<file path="src/rtl/uart_rx_fifo.sv">
// Receive buffer behind the Uart8 receiver: show-ahead FIFO with overflow and framing-error reporting.
// Optional macro UART_RX_FIFO_ERR_KEEP_EN keeps error bytes (tagged) instead of discarding them.
module uart_rx_fifo #(
    parameter int unsigned DEPTH_LOG2 = 4,
    parameter int unsigned ERR_CNT_W  = 8
) (
    input  logic                  clk,
    input  logic                  reset,
    input  logic                  rxDone,
    input  logic                  rxErr,
    input  logic [7:0]            rxByte,
    output logic [7:0]            rdData,
    output logic                  rdValid,
    input  logic                  rdReady,
    output logic [DEPTH_LOG2:0]   count,
    output logic                  full,
    output logic                  overflow,
    output logic [ERR_CNT_W-1:0]  errCount,
    input  logic                  clrFlags
`ifdef UART_RX_FIFO_ERR_KEEP_EN
    ,
    output logic                  rdErr
`endif
);

    localparam int unsigned DEPTH = 2 ** DEPTH_LOG2;
    localparam int unsigned CNT_W = DEPTH_LOG2 + 1;
`ifdef UART_RX_FIFO_ERR_KEEP_EN
    localparam int unsigned ENTRY_W = 9;
`else
    localparam int unsigned ENTRY_W = 8;
`endif

    logic                  rx_done_q;
    logic                  rx_err_q;
    logic [DEPTH_LOG2-1:0] wr_ptr_q, wr_ptr_d;
    logic [DEPTH_LOG2-1:0] rd_ptr_q, rd_ptr_d;
    logic [CNT_W-1:0]      count_q, count_d;
    logic                  overflow_q, overflow_d;
    logic [ERR_CNT_W-1:0]  err_cnt_q, err_cnt_d;
    logic [ENTRY_W-1:0]    mem_q [DEPTH];
    logic [ENTRY_W-1:0]    wr_entry;
    logic [ENTRY_W-1:0]    head_entry;
    logic                  done_edge;
    logic                  err_edge;
    logic                  push_req;
    logic                  pop;
    logic                  wr_en;
    logic                  drop;

    // Head of queue is read combinationally; gated to zero while empty.
    assign head_entry = mem_q[rd_ptr_q];
    assign rdValid    = (count_q != '0);
    assign full       = (count_q == CNT_W'(DEPTH));
    assign rdData     = rdValid ? head_entry[7:0] : 8'h00;
    assign count      = count_q;
    assign overflow   = overflow_q;
    assign errCount   = err_cnt_q;
`ifdef UART_RX_FIFO_ERR_KEEP_EN
    assign rdErr      = rdValid & head_entry[8];
`endif

    always_comb begin
        done_edge  = rxDone & ~rx_done_q;
        err_edge   = rxErr & ~rx_err_q;
`ifdef UART_RX_FIFO_ERR_KEEP_EN
        push_req   = done_edge;
        wr_entry   = {err_edge, rxByte};
`else
        push_req   = done_edge & ~err_edge;
        wr_entry   = rxByte;
`endif
        pop        = rdValid & rdReady;
        // A pop in the same cycle frees the slot, so a full FIFO still accepts.
        wr_en      = push_req & (~full | pop);
        drop       = push_req & full & ~pop;

        wr_ptr_d   = wr_en ? wr_ptr_q + DEPTH_LOG2'(1) : wr_ptr_q;
        rd_ptr_d   = pop ? rd_ptr_q + DEPTH_LOG2'(1) : rd_ptr_q;

        count_d    = count_q;
        if (wr_en && !pop) begin
            count_d = count_q + CNT_W'(1);
        end else if (pop && !wr_en) begin
            count_d = count_q - CNT_W'(1);
        end

        overflow_d = overflow_q;
        if (clrFlags) begin
            overflow_d = 1'b0;
        end
        if (drop) begin
            overflow_d = 1'b1;
        end

        // Events win over a coincident clear.
        err_cnt_d  = err_cnt_q;
        if (err_edge) begin
            if (clrFlags) begin
                err_cnt_d = ERR_CNT_W'(1);
            end else if (!(&err_cnt_q)) begin
                err_cnt_d = err_cnt_q + ERR_CNT_W'(1);
            end
        end else if (clrFlags) begin
            err_cnt_d = '0;
        end
    end

    // Edge registers reset high so a level held through reset release is ignored.
    always_ff @(posedge clk or posedge reset) begin
        if (reset) begin
            rx_done_q  <= 1'b1;
            rx_err_q   <= 1'b1;
            wr_ptr_q   <= '0;
            rd_ptr_q   <= '0;
            count_q    <= '0;
            overflow_q <= 1'b0;
            err_cnt_q  <= '0;
        end else begin
            rx_done_q  <= rxDone;
            rx_err_q   <= rxErr;
            wr_ptr_q   <= wr_ptr_d;
            rd_ptr_q   <= rd_ptr_d;
            count_q    <= count_d;
            overflow_q <= overflow_d;
            err_cnt_q  <= err_cnt_d;
        end
    end

    always_ff @(posedge clk) begin
        if (wr_en) begin
            mem_q[wr_ptr_q] <= wr_entry;
        end
    end

endmodule

</file>
<file path="config.mk">
export PLATFORM = asap7
export DESIGN_NAME = uart_rx_fifo
export DESIGN_NICKNAME = d
export VERILOG_FILES = /design/src/rtl/uart_rx_fifo.sv
export SDC_FILE = /design/constraint.sdc
export NUM_CORES = 1
export LEC_CHECK = 0
export BUFFER_PORTS_ARGS = -buffer_cell BUFx4_ASAP7_75t_R
export CAP_MARGIN = 20
export CELL_PAD_IN_SITES_DETAIL_PLACEMENT = 1
export CELL_PAD_IN_SITES_GLOBAL_PLACEMENT = 2
export CORE_AREA = 0.5 0.5 16.2 16.4
export CORNER = WC
export CTS_CLUSTER_DIAMETER = 8
export DETAILED_ROUTE_END_ITERATION = 16
export DIE_AREA = 0 0 16.7 16.9
export GPL_TIMING_DRIVEN = 0
export PLACE_DENSITY_LB_ADDON = 0.1
export REMOVE_ABC_BUFFERS = 1
export SLEW_MARGIN = 20
export SYNTH_ARGS = -nofsm -noshare
export SYNTH_HDL_FRONTEND = slang
export SYNTH_SLANG_ARGS = --single-unit
</file>
<file path="constraint.sdc">
# times in ps, capacitances in fF
create_clock -name clk -period 1180 [get_ports clk]
set_input_delay 59 -clock clk [delete_from_list [all_inputs] [get_ports clk]]
set_output_delay 59 -clock clk [all_outputs]
set_load 1 [all_outputs]
</file>
# After elaboration in Yosys (flattened, before gate mapping)
# Memory sizes are Yosys's and may differ from the RTL's.
# Cells that the tools add are included.
[totals] ff_bits=24 mem_count=1 inputBits=14 ramBits=128 elab_cells=49
[memory_table] memory="mem_q" depth=16 width=8 rd=1 rd_ports_with_merged_regs=0 write_ports=1 line_no="41" text="logic [ENTRY_W-1:0] mem_q [DEPTH];"
[op_classes] n_bitwise=13 n_addsub=5 n_reduce_logical=10 n_mux=11 eq_ne=2
[op_table] cell="$mux 8" count=5
[op_table] cell="$mux 5" count=2
[op_table] cell="$add 4x1->4 const B" count=2
[op_table] cell="$add 8x1->8 const B" count=1
[op_table] cell="$reduce_and 8->1" count=1
[op_table] cell="$and 1x1->1" count=7
[op_table] cell="$reduce_bool 2->1" count=3
[op_table] cell="$add 5x1->5 const B" count=1
[op_table] cell="$eq 5x5->1 const B" count=1
[op_table] cell="$not 1->1" count=5
[op_table] cell="$reduce_bool 5->1" count=1
[op_table] cell="$sub 5x1->5 const B" count=1
[op_table] cell="$mux 1" count=4
[op_table] cell="$logic_and 1x1->1" count=2
[op_table] cell="$logic_not 1->1" count=2
[op_table] cell="$ne 2x2->1 const B" count=1
[op_table] cell="$reduce_and 2->1" count=1
[op_table] cell="$or 1x1->1" count=1

# Longest topological paths before layout
# Gate-level depths: netlist (run 1).
[depth] word_depth=9 ltp_mapped=10

# Worst setup path after synthesis (run 1)
# No wires, ideal clock.
[synth_timing] path_type="reg2reg" startpoint="reg count_q[2] (netlist: count[2])" endpoint="reg count_q[3] (netlist: count[3])" path_buffers=1 setup_slack_ps=594.1 stages_incl_launch_ff=11 setup_time_ps=34.5 t_arrival_ps=551.4 path_cell_list="DFFASRHQNx1 AND4x2 AOI211x1 BUFx6f AND2x2 MAJx2 FAx1 INVx1 AND2x2 AO21x1 XNOR2x2"
[synth_between] elab_chain_len=7 elab_cells_between_ends=15 cone_classes="add/sub: 2; eq/ne: 1; mux: 2; bitwise: 4; reduce/logical: 6"
[synth_lines] element="from (decl)" line_no="38" text="logic [CNT_W-1:0] count_q, count_d;"
[synth_lines] element="from (signal assigned)" line_no="124" text="count_q <= count_d;"
[synth_lines] element="$reduce_bool 5->1 / $eq 5x5->1 (equally long branches)" line_no="53, 54"
[synth_lines] element="$and 1x1->1 / $not 1->1 (equally long branches)" line_no="73, 75"
[synth_lines] element="$or 1x1->1" line_no="75" text="wr_en = push_req & (~full | pop);"
[synth_lines] element="$and 1x1->1" line_no="75"
[synth_lines] element="$logic_not 1->1" line_no="84" text="end else if (pop && !wr_en) begin"
[synth_lines] element="$logic_and 1x1->1" line_no="84"
[synth_lines] element="$reduce_bool 2->1 (no line)"
# Parallel ways exist; a longest one is shown, timed or not. The select of a mux whose other input is x is not followed.
# A chain may end at the register's enable or synchronous reset.

# Worst setup path after layout (run 1)
[layout_timing] startpoint="reg rd_ptr_q[1]" endpoint="out rdData[1]"
[layout_between] elab_chain_len=2
[layout_lines] element="from (decl)" line_no="37" text="logic [DEPTH_LOG2-1:0] rd_ptr_q, rd_ptr_d;"
[layout_lines] element="from (signal assigned)" line_no="123" text="rd_ptr_q <= rd_ptr_d;"
[layout_lines] element="$mem_v2 16x8"
[layout_lines] element="$mux 8" line_no="55" text="assign rdData = rdValid ? head_entry[7:0] : 8'h00;"
[layout_lines] element="to (decl)" line_no="12" text="output logic [7:0] rdData,"
# Every way passes these cells.

==> results of run 1 <==
## worst max-delay path: cells and delay by family, from the launching register on
kind            cells  cell delay [ps]
buf+inv             9              361
flops               1              115
compound gates      2              117
simple gates        2               44
## state kept, by name, summed over array words and instances (netlist names)
| name | count |
|---|---|
| mem_q | 128 |
| errCount | 8 |
| rx_err_q | 1 |
| wr_ptr_q | 4 |
| rd_ptr_q | 4 |
| rx_done_q | 1 |
| overflow | 1 |
| count | 5 |
## routing by layer
layer | up-vias | GRT usage | wire length (µm)
M5 | 0 | 0.0169 | 22
M4 | 24 | 0.0228 | 105
M7 | - | 0 | 0
M6 | 0 | 0 | 0
M1 | 2863 | - | -
M3 | 238 | 0.204 | 1130
M2 | 3984 | 0.223 | 948
## cells in the mapped netlist (all sizes together), types with 4 or more instances
master and n:
AND3 13, AND2 10, OAI21 9, OR5 5, AO21 71, AND4 5, OA33 17, BUF 67
OR3 6, XNOR2 11, DFFASRHQN 24, OR2 4, NAND2 138, NOR2 72, AND5 4, DFFHQN 128
OA211 65, INV 90, OA21 59, OR4 7
## layout make-up
type / count / area [µm²]
clock buffers: 21 / 4.18
clock inverters: 11 / 1.24
fillers: 1624 / 123
inverters: 90 / 3.97
multi-input cells: 507 / 50.7
flip-flops and latches: 152 / 46.4
well taps: 116 / 3.38
tie cells: 24 / 1.05
repair buffers: 107 / 11.4
## final timing paths
kind	to	cells past startpoint
worst min-delay path	count[1]$_DFFE_PP0P_	4
worst max-delay path	rdData[1]	13
min in group clk	overflow$_DFFE_PP0P_	4
worst min register to register	mem_q[15][2]$_DFFE_PP_	1
max in group asynchronous	rx_err_q$_DFF_PP1_	5
worst max register to register	count[3]$_DFFE_PP0P_	9
## metrics by stage
step	setup WS [ps]	std cells	TNS [ps]	hold WS, ps	utilization
final	352	1028	0	10.3	0.499
after global routing	326	1028	0	4.12	0.499
after CTS	349	1008	0	0.354	0.489
after detailed placement	484	958	0	77.8	0.462
after global placement	-67.4	926	-470	76.3	0.445
after floorplan	157	773	0	40.1	-
## power by group
group	leakage (nW)	total (mW)	internal, mW	switching (mW)
Clock	103	0.111	0.0619	0.0494
Sequential	476	0.260	0.212	0.0469
Combinational	824	0.273	0.164	0.108
## cells by family (layout without fill, tap and decap cells)
logic type	after synthesis	count (layout)
compound gates	228	228
xor+xnor	13	13
fa+ha+maj	2	2
buf+inv	157	229
flops	152	152
other cells	1	24
simple gates	264	264
## cells in the final DEF, fill, tap and decap left out, types with 3 or more instances in the layout
| cell | count |
|---|---|
| BUFx6f | 17 |
| AOI21x1 | 3 |
| AND2x2 | 10 |
| AND3x1 | 13 |
| AO21x1 | 67 |
| DFFHQNx1 | 128 |
| BUFx3 | 10 |
| AO21x2 | 4 |
| OA33x2 | 17 |
| INVx5 | 4 |
| OA21x2 | 59 |
| INVx1 | 88 |
| OR5x1 | 5 |
| OA211x2 | 65 |
| BUFx4 | 38 |
| BUFx10 | 21 |
| AND4x1 | 4 |
| OR4x1 | 7 |
| OR2x2 | 4 |
| BUFx4f | 22 |
| NOR2x1 | 72 |
| INVx3 | 5 |
| OR3x1 | 6 |
| XNOR2x2 | 11 |
| DFFASRHQNx1 | 24 |
| BUFx2 | 20 |
| NAND2x1 | 138 |
| OAI21x1 | 9 |
| TIEHIx1 | 24 |
==> reports/summary.txt, run 1 <==
WP data arrival -> 769 ps
Slowest cell on crit path -> DFFASRHQNx1
Final Hold Viols -> 0
Ys async rst share -> 0.158
Avg WL per Cell -> 2.15 µm
CTS Hold Bufs -> 18
Seq/Total Area, Yosys -> 0.436
Fmax -> 1210 MHz
Final Critical Period -> 828 ps
Synth warn -> 1
Adder-Cell Fraction of Synth Area -> 0.00315
Placer Congestion -> 0.537
Total CTS buffers -> 17
Layout area overhead -> 14.9%
Total GRT Usage -> 0.0963
Largest cells by area after synthesis -> DFFHQNx1 35%, NAND2x1 11%, DFFASRHQNx1 8.5%, OA211x2 7.1%, NOR2x1 5.9%
Worst slew margin -> 0.240
Final-report max-slew violation count -> 0
Final setup vio count -> 0
RSZ-0062 raised after global routing -> false
Critical path cell sequence -> BUFx3 -> BUFx4f -> BUFx6f -> BUFx3 -> BUFx4f -> BUFx4f -> BUFx6f -> BUFx3 -> NAND2x1 -> OA211x2 -> OA33x2 -> AND3x1 -> BUFx4
Reg2reg setup slack -> 591 ps
LEAKAGE -> 1400 nW
Max Buffers Root-to-Sink -> 2
Crit path max fanout -> 8
DR vias/cell -> 6.92
Post-CTS sizing -> 0
Post-synthesis instance area -> 106 µm²
Cell Rows -> 58
Largest family of logic cells by synthesized area -> compound AO/OA/AOI/OAI gates
WP data required -> 1121 ps
Wirelength, routed -> 2210 µm
H-tree depth -> 4
Worst Setup Path Type -> register to output port
Yosys top cell area share -> 0.351
Pin count of the biggest net entering global routing -> 17
Die area -> 282 µm²
Syn Inst Count -> 817
Setup crit end kind -> output port
Via count -> 7109
MaxCap Viol Count -> 0
Vias in the first global route -> 6919
Clock Skew -> 8.96 ps
Register clock-pin slew on the reported worst setup and hold paths -> 25 ps
Status -> completed
Compound-cell area share of the yosys netlist -> 0.229
Share of cells above drive strength 1 -> 0.348
Fin area -> 122 µm²
Final net count -> 914
DR pass1 iterations -> 4
Ant diodes -> 0
Crit start category -> register
Clk sink count -> 152
Final period utilization -> 0.702
Post-DP Area -> 113 µm²
Starting Density -> 0.434
Flop and latch count out of synthesis -> 152
Die X -> 16.7 µm
XOR/XNOR Fraction of Synth Area -> 0.0196
Top Ports -> 38
Mean post-synth cell area -> 0.130 µm²
Synth area leader -> DFFHQNx1
Reg2reg start -> count[2]$_DFFE_PP0P_
Simple-Gate Fraction of Synth Area -> 0.225
Worst-Margin Slew -> 243 ps
Overall Power -> 644 µW
Hold Crit Class -> primary input to async pin
Setup repair bufs after CTS -> 0
Die height -> 16.9 µm
Core area -> 245 µm²
Worst path max stage delay -> 115 ps
Pwr Density -> 5270 mW/mm²
Port bufs -> 37
Root buf cell -> BUFx4
Dpl hpwl -> 1510 µm
Leading register cell type out of synthesis -> DFFHQNx1
Post-route DRC -> 0
Initial DRC Count -> 169
Crit path from -> rd_ptr_q[1]$_DFFE_PP0P_
Worst-Skew Late Latency -> 126 ps
TritonCTS clock tree -> built
Peak VDD IR -> 0.00175 V
Post-DRT Antenna Nets -> 0
First-pass GRT wire length -> 3440 µm
Post-synthesis cell type count -> 33
Grt ovf -> 0
Power figures use the tool's default switching activity.
==> inputs of run 2 (changes only) <==
--- a/config.mk
+++ b/config.mk
@@ -9,11 +9,11 @@
 export CAP_MARGIN = 20
 export CELL_PAD_IN_SITES_DETAIL_PLACEMENT = 1
 export CELL_PAD_IN_SITES_GLOBAL_PLACEMENT = 2
-export CORE_AREA = 0.5 0.5 16.2 16.4
+export CORE_AREA = 0.5 0.5 16.8 17
 export CORNER = WC
 export CTS_CLUSTER_DIAMETER = 8
 export DETAILED_ROUTE_END_ITERATION = 16
-export DIE_AREA = 0 0 16.7 16.9
+export DIE_AREA = 0 0 17.3 17.5
 export GPL_TIMING_DRIVEN = 0
 export PLACE_DENSITY_LB_ADDON = 0.1
 export REMOVE_ABC_BUFFERS = 1
==> constraint.sdc (replaced) <==
# times in ps, capacitances in fF
create_clock -name clk -period 820 [get_ports clk]
set_input_delay 41 -clock clk [delete_from_list [all_inputs] [get_ports clk]]
set_output_delay 41 -clock clk [all_outputs]
set_load 1 [all_outputs]
==> run 2 against run 1 <==
Net effect: die area rose by 7.3%; utilization down 3.2 points; largest power group unchanged; critical path depth is 2 lower; highest routed layer unchanged; worst setup slack got worse by 280 ps; via count rose by 2.9%; first-iteration DRC count shrank 36%; sequential power increased by 44%.
==> reports/summary.txt, run 2 (same netlist as run 1, synthesis figures left out) <==
Status -> completed
Layout area overhead -> 15.5%
DR top layer -> M5
Setup crit end kind -> output port
Cells after DPL -> 961
Starting Density -> 0.404
MaxCap Viol Count -> 0
Total CTS buffers -> 17
Cell Rows -> 60
Pin count of the biggest net entering global routing -> 18
Via count -> 7313
Hold slack -> 10.4 ps
Worst Setup Path Type -> register to output port
Dpl hpwl -> 1530 µm
DR vias/cell -> 7.05
Final net count -> 920
FF+latch area -> 46.4 µm²
Fillers -> 1665
Crit path max fanout -> 9
Crit path buffers/inverters -> 7
Fmax -> 1340 MHz
Grt ovf -> 0
Final period utilization -> 0.911
Share of cells above drive strength 1 -> 0.351
WP data arrival -> 706 ps
WP data required -> 779 ps
Worst-Skew Late Latency -> 125 ps
Port bufs -> 37
TritonCTS clock tree -> built
Overall Power -> 932 µW
Largest delay share family, worst path -> buffers and inverters
Final Hold Viols -> 0
Top Ports -> 38
Slowest cell on crit path -> DFFASRHQNx1
Clk sink count -> 152
Worst-Margin Slew -> 246 ps
M4 wire len -> 105 µm
CP most frequent cell -> BUFx4f
Ant diodes -> 0
Final-report max-slew violation count -> 0
Avg WL per Cell -> 2.19 µm
Hold Crit Class -> primary input to register
Finished Layout Cells -> 1038
M2 wire length -> 975 µm
Pwr Density -> 7580 mW/mm²
LEAKAGE -> 1420 nW
Die X -> 17.3 µm
Setup repair bufs after CTS -> 0
DR pass1 iterations -> 4
H-tree depth -> 4
Max reg flops -> 128
Worst path max stage delay -> 126 ps
First-pass GRT wire length -> 3530 µm
Most frequent cells in the layout -> 138 x NAND2x1, 128 x DFFHQNx1, 89 x INVx1
Crit start category -> register
Final setup vio count -> 0
Largest reg by FF count -> mem_q
Final Critical Period -> 747 ps
Post-DP Area -> 113 µm²
Clock Skew -> 8.94 ps
Post-CTS sizing -> 0
Die area -> 303 µm²
Wirelength, routed -> 2270 µm
Max Buffers Root-to-Sink -> 2
Post-DRT Antenna Nets -> 0
Critical path cell sequence -> BUFx6f -> BUFx4f -> BUFx3 -> BUFx4f -> BUFx4f -> BUFx4f -> NAND2x1 -> OA211x2 -> OA33x2 -> AND3x1 -> BUFx4
DR WL M3 -> 1170 µm
Core area -> 263 µm²
RSZ-0062 raised after global routing -> false
Commonest non-fill, non-tap cell in the layout -> NAND2x1
Initial DRC Count -> 109
Placer Congestion -> 0.529
Peak VDD IR -> 0.00359 V
Register clock-pin slew on the reported worst setup and hold paths -> 24 ps
Worst slew margin -> 0.232
Root buf cell -> BUFx4
Vias in the first global route -> 7049
Total GRT Usage -> 0.0921
Multi-input logic area -> 50.7 µm²
Die height -> 17.5 µm
Post-route DRC -> 0
Fin area -> 123 µm²
[run 2: cell types whose count changed in the layout (fill, tap and decap cells not counted)]
cell          delta
INVx3            -2
BUFx24           +1
BUFx2            +7
INVx6            -1
BUFx10           -2
CKINVDCx6p67     -1
INVx5            -3
BUFx3            -2
BUFx4f           +5
BUFx6f           +3
INVx1            +1
[run 2: worst paths after layout]
kind	depth (start not counted)	end	slack [ps]	from
worst max register to register	7	mem_q[12][2]$_DFFE_PP_	228	count[0]$_DFFE_PP0P_
worst min register to register	1	mem_q[15][1]$_DFFE_PP_	76	mem_q[15][1]$_DFFE_PP_
worst min-delay path	3	mem_q[8][3]$_DFFE_PP_	10	rxByte[3]
max in group asynchronous	6	rx_done_q$_DFF_PP1_	695	reset
min in group asynchronous	5	errCount[2]$_DFFE_PP0P_	20	reset
worst max-delay path	11	rdData[0]	73	rd_ptr_q[1]$_DFFE_PP0P_
[run 2: worst min-delay path, stage by stage]
cell and delay (ps):
BUFx2 23, BUFx4 52, AO21x1 39
[run 2: where the power goes]
part	switching (mW)	leakage (nW)	internal (mW)
clock	0.0648	106	0.0985
sequential	0.0679	476	0.306
combinational	0.158	837	0.235
total	0.291	1420	0.640
[run 2: layout make-up]
class,instances,area share
Timing Repair Buffer,113,0.0972
Tap cell,120,0.0285
Inverter,90,0.0323
Sequential cell,152,0.378
Multi-Input combinational cell,507,0.412
Tie cell,24,0.00854
Clock inverter,5,0.00297
Clock buffer,27,0.0406
[run 2: per-layer routing]
metal | vias to the layer above | GRT usage
M7 | - | 0
M6 | 0 | 0
M5 | 0 | 0.0184
M4 | 29 | 0.0202
M3 | 216 | 0.197
M2 | 4193 | 0.211
M1 | 2875 | -
[run 2: what timing repair did]
| item | in CTS | in global routing |
|---|---|---|
| endpoints found under the setup margin | 0 | 0 |
| hold buffers | 24 | 0 |
| hold endpoints to repair | 152 | 0 |
[run 2: stage by stage]
step / TNS [ps] / utilization / setup slack, ps
global placement: -3976 / 0.415 / -412
detailed placement: 0 / 0.430 / 208
floorplan: -1742 / - / -185
finish: 0 / 0.467 / 73.2
global route: 0 / 0.467 / 51.9
CTS: 0 / 0.457 / 71.5
==> inputs of run 3 (changes only) <==
--- a/config.mk
+++ b/config.mk
@@ -5,15 +5,16 @@
 export SDC_FILE = /design/constraint.sdc
 export NUM_CORES = 1
 export LEC_CHECK = 0
+export ABC_CLOCK_PERIOD_IN_PS = 820
 export BUFFER_PORTS_ARGS = -buffer_cell BUFx4_ASAP7_75t_R
 export CAP_MARGIN = 20
 export CELL_PAD_IN_SITES_DETAIL_PLACEMENT = 1
 export CELL_PAD_IN_SITES_GLOBAL_PLACEMENT = 2
-export CORE_AREA = 0.5 0.5 16.8 17
+export CORE_AREA = 0.5 0.5 18.9 19.1
 export CORNER = WC
 export CTS_CLUSTER_DIAMETER = 8
 export DETAILED_ROUTE_END_ITERATION = 16
-export DIE_AREA = 0 0 17.3 17.5
+export DIE_AREA = 0 0 19.4 19.6
 export GPL_TIMING_DRIVEN = 0
 export PLACE_DENSITY_LB_ADDON = 0.1
 export REMOVE_ABC_BUFFERS = 1
==> run 3 against run 2 <==
Net effect: wire length rose by 4.3%; sequential cell count did not move; global-route usage fell by 1.4 points; sequential power barely moved; largest cell class unchanged; critical path type unchanged.
==> reports/summary.txt, run 3 (same netlist as run 1, synthesis figures left out) <==
Reg2reg start -> count[2]$_DFFE_PP0P_
Clock Skew -> 8.14 ps
Hold slack -> 8.28 ps
Clk sink count -> 152
Final period utilization -> 0.918
Largest reg by FF count -> mem_q
Crit path max fanout -> 8
Cells after DPL -> 993
Hold endpoint -> rx_done_q$_DFF_PP1_
Share of cells above drive strength 1 -> 0.354
Top Ports -> 38
Finished Core Util -> 0.370
Avg WL per Cell -> 2.24 µm
Pwr Density -> 7640 mW/mm²
Hold Crit Class -> primary input to register
CP most frequent cell -> BUFx4f
Root buf cell -> BUFx4
Total CTS buffers -> 17
Critical path cell sequence -> BUFx6f -> BUFx3 -> BUFx6f -> BUFx4f -> BUFx4f -> BUFx4f -> BUFx4f -> NAND2x1 -> OA211x2 -> OA33x2 -> AND3x1 -> BUFx4
Crit start category -> register
Setup TNS Final -> 0 ps
Vias in the first global route -> 7026
Post-DP Area -> 116 µm²
Max reg flops -> 128
First-pass GRT wire length -> 3670 µm
Worst min-delay path startpoint -> rxDone
Dpl hpwl -> 1700 µm
Finished Layout Cells -> 1059
LEAKAGE -> 1440 nW
Final Hold Viols -> 0
Final-report max-slew violation count -> 0
Post-Place Setup Slack -> 163 ps
Cell Rows -> 68
Grt ovf -> 0
Status -> completed
R2R depth -> 9
Wirelength, routed -> 2370 µm
Reg2reg setup slack -> 244 ps
Post-DRT Antenna Nets -> 0
Starting Density -> 0.316
Worst slew margin -> 0.525
Post-route DRC -> 0
Setup crit end kind -> output port
Final WS setup -> 67.4 ps
Total GRT Usage -> 0.0777
Post-CTS sizing -> 0
Slowest cell on crit path -> DFFASRHQNx1
Peak VDD IR -> 0.00182 V
Die X -> 19.4 µm
Pin count of the biggest net entering global routing -> 19
DR pass1 iterations -> 4
Fin area -> 125 µm²
TritonCTS clock tree -> built
Final Critical Period -> 753 ps
Worst-Margin Slew -> 152 ps
Die height -> 19.6 µm
WP data arrival -> 712 ps
WP data required -> 779 ps
Most frequent cells in the layout -> 138 x NAND2x1, 128 x DFFHQNx1, 89 x INVx1
Initial DRC Count -> 158
Die area -> 380 µm²
Final net count -> 925
MaxCap Viol Count -> 0
Crit path buffers/inverters -> 8
FF-to-FF End -> count[3]$_DFFE_PP0P_
Worst-Skew Late Latency -> 125 ps
Overall Power -> 951 µW
Final setup vio count -> 0
Layout area overhead -> 17.0%
Worst hold stages -> 4
Ant diodes -> 0
Commonest non-fill, non-tap cell in the layout -> NAND2x1
Core area -> 337 µm²
Fmax -> 1330 MHz
Via count -> 7281
RSZ-0062 raised after global routing -> false
Worst path max stage delay -> 107 ps
Crit path from -> rd_ptr_q[1]$_DFFE_PP0P_
H-tree depth -> 4
Register clock-pin slew on the reported worst setup and hold paths -> 24 ps
Worst Setup Path Type -> register to output port
Port bufs -> 37
DR vias/cell -> 6.88
Largest delay share family, worst path -> buffers and inverters
Placer Congestion -> 0.536
Max Buffers Root-to-Sink -> 2
-- run 3: metal layers --
metal / wire (µm) / GRT usage
M4: 94 / 0.0198
M7: 0 / 0
M5: 33 / 0.0155
M6: 0 / 0
M3: 1200 / 0.162
M2: 1040 / 0.179
-- run 3: worst max path at each step --
stage                           end  slack (ps)  depth (start not counted)
after global placement    rdData[5]        -436                          4
after global routing      rdData[2]          39                         12
after floorplan           rdData[0]        -185                          3
after detailed placement  rdData[2]         163                         12
final                     rdData[2]          67                         12
after CTS                 rdData[2]          22                         12
-- run 3: worst min-delay path, delay by kind of cell --
kind | cells | cell delay (ps)
buf+inv | 4 | 116
-- run 3: cell type report --
class                      instances  area, µm²
tie                               24       1.05
sequential                       152       46.4
clock inverter                     6      0.481
timing repair buffer             118       12.3
clock buffer                      26       5.64
multi-input combinational        507       50.7
tap                              136       3.97
fill                            1965        213
inverter                          90       3.97
-- run 3: report_power, final --
group	switching [mW]	total (mW)	internal [mW]
Sequential	0.0674	0.374	0.306
Clock	0.0682	0.184	0.116
Combinational	0.156	0.394	0.237
-- run 3: what timing repair did --
action                                  CTS  global route
setup buffers                             0             2
hold buffers                             24             0
endpoints found under the setup margin    0             1
endpoints found under the hold margin   152             0
